===== src/rtl/alu_multicycle.sv =====
// Multi-cycle ALU: single-cycle add/sub/logic/pass ops plus an optional iterative
// shift-add multiplier compiled in only when ALU_MULTICYCLE_MUL_EN is defined.
module alu_multicycle #(
    parameter int WIDTH = 16
) (
    input  logic             clk,
    input  logic             rst_n,
    input  logic             in_valid,
    output logic             in_ready,
    input  logic [WIDTH-1:0] A,
    input  logic [WIDTH-1:0] B,
    input  logic [2:0]       select,
    output logic [WIDTH-1:0] out,
    output logic             out_valid,
    output logic             z_flag,
    output logic             c_flag,
    output logic             n_flag
);

    typedef enum logic [2:0] {
        OP_ADD    = 3'b000,
        OP_SUB    = 3'b001,
        OP_MUL    = 3'b010,
        OP_PASS_A = 3'b011,
        OP_PASS_B = 3'b100,
        OP_AND    = 3'b101,
        OP_OR     = 3'b110,
        OP_NOP    = 3'b111
    } op_e;

    logic             accept;
    logic [WIDTH-1:0] alu_res;
    logic             alu_carry;
    logic             alu_wr;

    assign accept = in_valid && in_ready;

    always_comb begin
        // NOTE: every combinational output gets a default first so no path can infer a latch.
        alu_res   = '0;
        alu_carry = 1'b0;
        alu_wr    = 1'b1;
        case (op_e'(select))
            OP_ADD:    {alu_carry, alu_res} = {1'b0, A} + {1'b0, B};
            OP_SUB:    {alu_carry, alu_res} = {1'b0, B} - {1'b0, A};
            OP_PASS_A: alu_res = A;
            OP_PASS_B: alu_res = B;
            OP_AND:    alu_res = A & B;
            OP_OR:     alu_res = A | B;
            default:   alu_wr  = 1'b0;
        endcase
    end

`ifdef ALU_MULTICYCLE_MUL_EN
    typedef enum logic {S_IDLE, S_MUL_BUSY} state_e;

    localparam int               CNT_W     = $clog2(WIDTH);
    localparam logic [CNT_W-1:0] LAST_ITER = CNT_W'(WIDTH - 1);

    state_e             state;
    logic [2*WIDTH-1:0] mcand;
    logic [2*WIDTH-1:0] acc;
    logic [2*WIDTH-1:0] acc_next;
    logic [WIDTH-1:0]   mplier;
    logic [CNT_W-1:0]   iter;

    assign in_ready = (state == S_IDLE);
    assign acc_next = acc + (mplier[0] ? mcand : '0);

    // NOTE: the multiplier datapath is not reset; it is always reloaded on accept, so only control state needs it.
    always_ff @(posedge clk) begin
        if (state == S_MUL_BUSY) begin
            acc    <= acc_next;
            mcand  <= mcand << 1;
            mplier <= mplier >> 1;
        end else if (accept) begin
            acc    <= '0;
            mcand  <= {{WIDTH{1'b0}}, A};
            mplier <= B;
        end
    end
`else
    assign in_ready = 1'b1;
`endif

    // NOTE: sequential state uses non-blocking assignments only, so all registers see pre-edge values.
    always_ff @(posedge clk) begin
        if (!rst_n) begin
            out       <= '0;
            out_valid <= 1'b0;
            z_flag    <= 1'b0;
            c_flag    <= 1'b0;
            n_flag    <= 1'b0;
`ifdef ALU_MULTICYCLE_MUL_EN
            state     <= S_IDLE;
            iter      <= '0;
`endif
        end else begin
            out_valid <= 1'b0;
`ifdef ALU_MULTICYCLE_MUL_EN
            if (state == S_MUL_BUSY) begin
                iter <= iter + 1'b1;
                if (iter == LAST_ITER) begin
                    out       <= acc_next[WIDTH-1:0];
                    z_flag    <= (acc_next[WIDTH-1:0] == '0);
                    c_flag    <= |acc_next[2*WIDTH-1:WIDTH];
                    n_flag    <= acc_next[WIDTH-1];
                    out_valid <= 1'b1;
                    state     <= S_IDLE;
                end
            end
            if (accept && op_e'(select) == OP_MUL) begin
                state <= S_MUL_BUSY;
                iter  <= '0;
            end
`endif
            if (accept && alu_wr) begin
                out       <= alu_res;
                z_flag    <= (alu_res == '0);
                c_flag    <= alu_carry;
                n_flag    <= alu_res[WIDTH-1];
                out_valid <= 1'b1;
            end
        end
    end

endmodule


===== config.mk =====
export PLATFORM = ihp-sg13g2
export DESIGN_NAME = alu_multicycle
export DESIGN_NICKNAME = d
export VERILOG_FILES = /design/src/rtl/alu_multicycle.sv
export SDC_FILE = /design/constraint.sdc
export NUM_CORES = 1
export LEC_CHECK = 0
export ABC_AREA = 1
export CAP_MARGIN = 5
export CORE_UTILIZATION = 42
export DETAILED_ROUTE_END_ITERATION = 10
export DONT_BUFFER_PORTS = 1
export PLACE_DENSITY = 0.63
export SLEW_MARGIN = 20
export SYNTH_ARGS = -nofsm -noshare
export SYNTH_HDL_FRONTEND = slang
export SYNTH_SLANG_ARGS = --single-unit

===== constraint.sdc =====
create_clock -name clk -period 2.31 [get_ports clk]
set_input_delay 0.1155 -clock clk [delete_from_list [all_inputs] [get_ports clk]]
set_output_delay 0.1155 -clock clk [all_outputs]
set_load 0.01 [all_outputs]

==> results of run 1 <==
-- where the power goes --
group,total (mW),internal (mW),switching (mW)
Clock,0.151,0.0807,0.0705
Sequential,0.492,0.475,0.0170
Combinational,0.253,0.0935,0.160
Total,0.897,0.650,0.247
-- final cells by class --
| cell class | instances | area, sq um |
|---|---|---|
| Fill cell | 711 | 5880 |
| Multi-Input combinational cell | 344 | 3137 |
| Sequential cell | 19 | 930.8 |
| Inverter | 65 | 357.4 |
| Tie cell | 20 | 145.2 |
| Timing Repair Buffer | 14 | 101.6 |
| Clock buffer | 5 | 72.58 |
| Clock inverter | 1 | 5.443 |
-- per-stage QoR --
step                      setup WS (ps)  instances  area [sq um]  util, %
after global placement            191.5        462          4672    43.95
after global routing              142.0        468          4750    44.68
final                             343.7        468          4750    44.68
after floorplan                   453.5        464          4746        -
after detailed placement          161.0        462          4672    43.95
after CTS                         353.7        468          4750    44.68
-- worst max-delay path: cells and delay by family --
family / cells / cell delay, ps
simple gates: 27 / 1700
xor+xnor: 1 / 140
compound gates: 1 / 70
-- metal layers --
layer / wire, um / vias up
Metal5: 0 / -
Metal1: - / 1480
Metal4: 332 / 0
Metal2: 5657 / 1228
Metal3: 4551 / 71
-- synthesized netlist by cell type, drive strengths merged --
| master | count |
|---|---|
| inv | 65 |
| nand3 | 58 |
| and3 | 2 |
| nand2b | 15 |
| buf | 16 |
| tiehi | 1 |
| a22oi | 10 |
| a21oi | 40 |
| and2 | 5 |
| nor2b | 10 |
| nand2 | 105 |
| xor2 | 2 |
| o21ai | 31 |
| nor2 | 49 |
| nor4 | 1 |
| nor3 | 5 |
| nand4 | 1 |
| a221oi | 2 |
| xnor2 | 7 |
| nand3b | 1 |
| dfrbpq | 19 |
-- cell families after synthesis --
| kind of cell | count (synthesis) | share of synthesized area (%) |
|---|---|---|
| AO/OA/AOI/OAI | 83 | 17.08 |
| XOR/XNOR | 9 | 2.835 |
| buffers and inverters | 81 | 11.58 |
| flip-flops | 19 | 20.20 |
| other | 1 | 0.1575 |
| AND/OR/NAND/NOR | 252 | 48.15 |
-- cells in the final DEF, fill, tap and decap left out, types with 2 or more instances in the layout --
cell and n:
a21oi_1 39, xor2_1 2, nand3_1 58, inv_1 64
inv_2 2, and2_1 5, nand2_1 65, nor2b_1 8
tiehi 20, o21ai_1 31, nor2b_2 2, nor3_1 5
and3_1 2, a221oi_1 2, xnor2_1 7, nor2_1 41
nand2b_1 12, dfrbpq_1 19, a22oi_1 10, nand2b_2 3
nand2_2 40, buf_1 14, buf_4 5, nor2_2 8
-- sequential cells by signal (all words and copies together), names as in the netlist --
| name | count |
|---|---|
| out | 16 |
| c_flag | 1 |
| out_valid | 1 |
| z_flag | 1 |
-- worst min-delay path by stage --
stage	start	slack, ps	cells past startpoint	to
after detailed placement	rst_n	210	2	out[1]
after CTS	rst_n	20	2	out[1]
after global placement	rst_n	210	2	out[1]
after global routing	rst_n	10	2	c_flag
after floorplan	B[15]	280	3	c_flag
final	rst_n	20	2	out[12]
==> flow_metrics.py, run 1 <==
metrics = {
    "worst_setup_path": {
        "r2r_cells": 2,
        "required_ps": 2380,
        "cpPeakStageDelay_ps": 160,
        "cp-startpoint": "A[1]",
        "path_class": "in -> reg",
        "end_kind": "register",
        "cpMaxStageDelayCell": "nand3b_1",
        "critical_path.max_fanout": 5,
        "path_common_cell": "nand2_2",
        "r2r-start": "out[15]",
        "r2r_slack_ps": 1790,
        "endpoint": "z_flag",
        "cp_data_arrival_time_ps": 2040,
        "startpoint_type": "primary input",
        "rr_endpoint": "out[15]",
    },
    "worst_hold_path": {
        "min_path_type": "in -> reg",
    },
    "yosys": {
        "synth_top_cell_by_area": "dfrbpq_1",
        "syn_avg_cell_area_sq_um": 10.36,
        "synth_area_sq_um": 4609,
        "synthDistinctLibCells": 30,
        "ys_warn_count": 1,
        "synth_area_leaders": "dfrbpq_1, nand3_1, nand2_1",
        "synth-seq-cells": 19,
        "synth_seq_area_share_pct": 20.20,
        "synth.top_cell.area_share_pct": 20.20,
        "syn_inst": 445,
    },
    "clock_network": {
        "cts_resized": 0,
        "ctsLongestPathBuffers": 2,
        "clk_pin_slew_ps": 40,
        "clock_latency_ps": 180,
        "clock-sinks": 19,
        "cts_setup_buffers": 0,
        "ctsHoldBuffers": 0,
        "root_buffer": "buf_4",
        "numCtsBuffers": 5,
        "htree_levels": 2,
        "cts_tree": "built",
    },
    "sta": {
        "finalSetupTns_ps": 0,
        "finalSetupViolCount": 0,
        "relSlewSlack_pct": 77.16,
        "fmax_ghz": 0.5086,
        "report.final.slew_viol_count": 0,
        "post-route-period-util_pct": 85.12,
        "fin_skew_ps": 0,
        "rsz0062_at_grt": "false",
        "hold_viol": 0,
        "worst_pin_slew_ps": 572.8,
        "drv_fanout": 0,
        "layout_min_cycle_time_ps": 1966,
        "hold_slack_ps": 21.10,
    },
    "floorplanning": {
        "fp-row-count": 27,
        "die_h_um": 139.8,
        "die_area_sq_um": 19530,
        "initial_core_util_pct": 43.35,
        "tap_cells": 0,
        "core-area_sq_um": 10630,
        "pin_count": 59,
        "fp.dieW_um": 139.8,
    },
    "drt": {
        "wl_um": 10540,
        "drc": 0,
        "first_iter_violations": 152,
        "final_antenna_net_count": 0,
        "wl_per_cell_um": 22.53,
        "avgViaCountPerCell": 5.938,
        "firstDrtPassIters": 4,
        "vias": 2779,
    },
    "place": {
        "port_buffers": 0,
        "place_hpwl_um": 8970,
        "place.gp.congestion": 0.5252,
    },
    "global_route": {
        "grt_pass1_vias": 2686,
        "grt_use_metal2_pct": 19.54,
        "top_usage_layer": "Metal2",
        "antenna_found_initial": 0,
        "grt_usage_pct": 7.518,
        "grt_max_degree": 19,
        "grt-ovfl-total": 0,
        "metal3_usage_pct": 11.50,
        "grtUsagemetal4_pct": 0.02395,
        "grt_pass1_wl_um": 16880,
    },
    "finish": {
        "layout.nets": 507,
        "area_delta_synth_final_pct": 3.071,
        "insertedDiodeCount": 0,
        "final_layout_size_suffix_gt1_share_pct": 13.03,
    },
    "power_and_ir_drop": {
        "peakVddDrop_mv": 1.834,
        "p_total_mw": 0.8969,
        "p_leak_nw": 377.1,
        "power_density_nw_per_um2": 188.8,
    },
    "status": {
        "status": "finished, final reports clean",
    },
    "flow_run": {
        "maxCapViolCount": 0,
    },
}
No activity file was read; power rests on OpenSTA's default activity.
==> run 2: changes to the inputs <==
ABC_AREA = default   (was 1)
SKIP_LAST_GASP = 1   (was default)
==> run 2 against run 1 <==
  * Worst setup slack got worse by 160 ps
  * Register-to-register slack worse by 40 ps
  * Sequential power shrank 0.8%
  * Critical path type unchanged
  * Critical endpoint unchanged
==> flow_metrics.py, run 2 <==
metrics = {
    "finish": {
        "multiInputGateArea_sq_um": 5264,
        "final_layout_size_suffix_gt1_share_pct": 4.637,
        "area_delta_synth_final_pct": -7.243,
        "largest-register": "out",
        "final_common_cell": "nor2_1",
        "insertedDiodeCount": 0,
        "seq_area_sq_um": 930.8,
        "fin_area_sq_um": 6855,
        "layout.nets": 686,
        "largest_reg_flops": 16,
        "nFillCells": 1141,
        "final_cell_mix": "nor2_1, nand2_1, o21ai_1",
    },
    "yosys": {
        "synth_area_leaders": "dfrbpq_1, buf_8, o21ai_1",
        "synth.top_cell.area_share_pct": 12.60,
        "synth_seq_area_share_pct": 12.60,
        "synthDistinctLibCells": 42,
        "syn_inst": 656,
        "synth-seq-cells": 19,
        "syn_avg_cell_area_sq_um": 11.27,
        "synth.most_common_cell": "nor2_1",
        "synth_top_cell_by_area": "dfrbpq_1",
        "ys_top_cells_by_count": "nor2_1, nand2_1, o21ai_1",
        "synth_area_sq_um": 7390,
        "yosys_most_used_dff": "dfrbpq_1",
        "ys_warn_count": 1,
    },
    "floorplanning": {
        "die_area_sq_um": 28100,
        "core-area_sq_um": 16960,
        "fp-row-count": 34,
        "initial_core_util_pct": 43.56,
        "pin_count": 59,
        "fp.dieW_um": 167.6,
        "tap_cells": 0,
        "die_h_um": 167.6,
    },
    "worst_hold_path": {
        "min_path_type": "in -> reg",
        "hold_depth": 2,
    },
    "drt": {
        "drc": 0,
        "first_iter_violations": 422,
        "firstDrtPassIters": 5,
        "wl_per_cell_um": 26.91,
        "wl_um": 17410,
        "final_antenna_net_count": 0,
        "avgViaCountPerCell": 7.232,
        "vias": 4679,
    },
    "worst_setup_path": {
        "path_buf_inv": 1,
        "cpMaxStageDelayCell": "a221oi_1",
        "critical_path.max_fanout": 6,
        "cpPeakStageDelay_ps": 260,
        "cpLargestDelayFamily": "compound AO/OA/AOI/OAI gates",
        "startpoint_type": "primary input",
        "end_kind": "register",
        "cp_data_arrival_time_ps": 2200,
        "path_depth": 13,
        "required_ps": 2380,
        "r2r_cells": 3,
        "path_class": "in -> reg",
        "crit_chain": "a21o_1, a221oi_1, o21ai_1, buf_1, xor2_1, mux2_1, o21ai_1, a221oi_1, nand4_1, nor4_2, nand4_1, nor3_2, a21o_1",
    },
    "sta": {
        "finalSetupViolCount": 0,
        "hold_viol": 0,
        "fmax_ghz": 0.4712,
        "finalSetupTns_ps": 0,
        "layout_min_cycle_time_ps": 2122,
        "post-route-period-util_pct": 91.88,
        "worst_pin_slew_ps": 392.4,
        "fin_ws_ps": 187.6,
        "relSlewSlack_pct": 84.35,
        "report.final.slew_viol_count": 0,
        "drv_fanout": 0,
        "rsz0062_at_grt": "false",
        "fin_skew_ps": 0,
    },
    "clock_network": {
        "clock-sinks": 19,
        "cts_setup_buffers": 0,
        "root_buffer": "buf_4",
        "htree_levels": 2,
        "clock_latency_ps": 190,
        "numCtsBuffers": 5,
        "cts_resized": 0,
        "clk_pin_slew_ps": 40,
        "ctsLongestPathBuffers": 2,
        "ctsHoldBuffers": 0,
        "cts_tree": "built",
    },
    "flow_run": {
        "maxCapViolCount": 0,
    },
    "place": {
        "place_hpwl_um": 13760,
        "dpl_cell_area_sq_um": 6777,
        "place.gp.congestion": 0.4893,
        "pre_cts_ws_ps": 36.58,
        "port_buffers": 0,
    },
    "power_and_ir_drop": {
        "p_leak_nw": 644.6,
        "peakVddDrop_mv": 1.502,
        "p_total_mw": 1.038,
        "power_density_nw_per_um2": 151.4,
    },
    "global_route": {
        "grt-ovfl-total": 0,
        "grt_usage_pct": 8.265,
        "grt_pass1_wl_um": 28030,
        "grt_max_degree": 38,
        "grt_pass1_vias": 4406,
        "antenna_found_initial": 0,
    },
    "status": {
        "status": "finished, final reports clean",
    },
}
## run 2: per-layer routing
| metal | up-vias | global-route usage, % | routed length (um) | part of all wire (%) |
|---|---|---|---|---|
| Metal1 | 2276 | - | - | - |
| Metal3 | 234 | 12.67 | 7631 | 44 |
| Metal5 | - | 0 | 26 | 0.15 |
| Metal4 | 4 | 0.1134 | 1184 | 6.8 |
| Metal2 | 2165 | 21.27 | 8565 | 49 |
## run 2: final cells by class
type | instances | share of cell area, %
inverters | 23 | 1.932
clock inverters | 1 | 0.07941
repair buffers | 41 | 4.447
multi-input cells | 538 | 76.79
clock buffers | 5 | 1.059
flip-flops and latches | 19 | 13.58
tie cells | 20 | 2.118
## run 2: path summary, 6_finish.rpt
kind	from	slack [ps]	endpoint
max	B[0]	190	z_flag
min	rst_n	20	c_flag
max reg2reg	out[15]	1750	out[15]
min reg2reg	out[11]	340	out[11]
## run 2: logic make-up after synthesis
| family | after synthesis | share of synthesized area (%) |
|---|---|---|
| mux | 7 | 1.768 |
| xor+xnor | 17 | 3.339 |
| buf+inv | 98 | 16.08 |
| simple gates | 340 | 41.52 |
| other cells | 1 | 0.09822 |
| flops | 19 | 12.60 |
| compound gates | 174 | 24.59 |
## run 2: power breakdown
group / total [mW] / switching [mW] / internal, mW
Combinational: 0.394 / 0.232 / 0.162
Clock: 0.155 / 0.0737 / 0.0808
Sequential: 0.488 / 0.0154 / 0.473
Total: 1.04 / 0.321 / 0.716
## run 2: through the flow
stage                     utilization [%]  hold slack [ps]  cells
final                               40.41            16.33    647
after detailed placement            39.95            210.9    641
after floorplan                         -            274.5    675
after CTS                           40.41            8.049    647
after global placement              39.95            211.2    641
after global routing                40.41            7.225    647
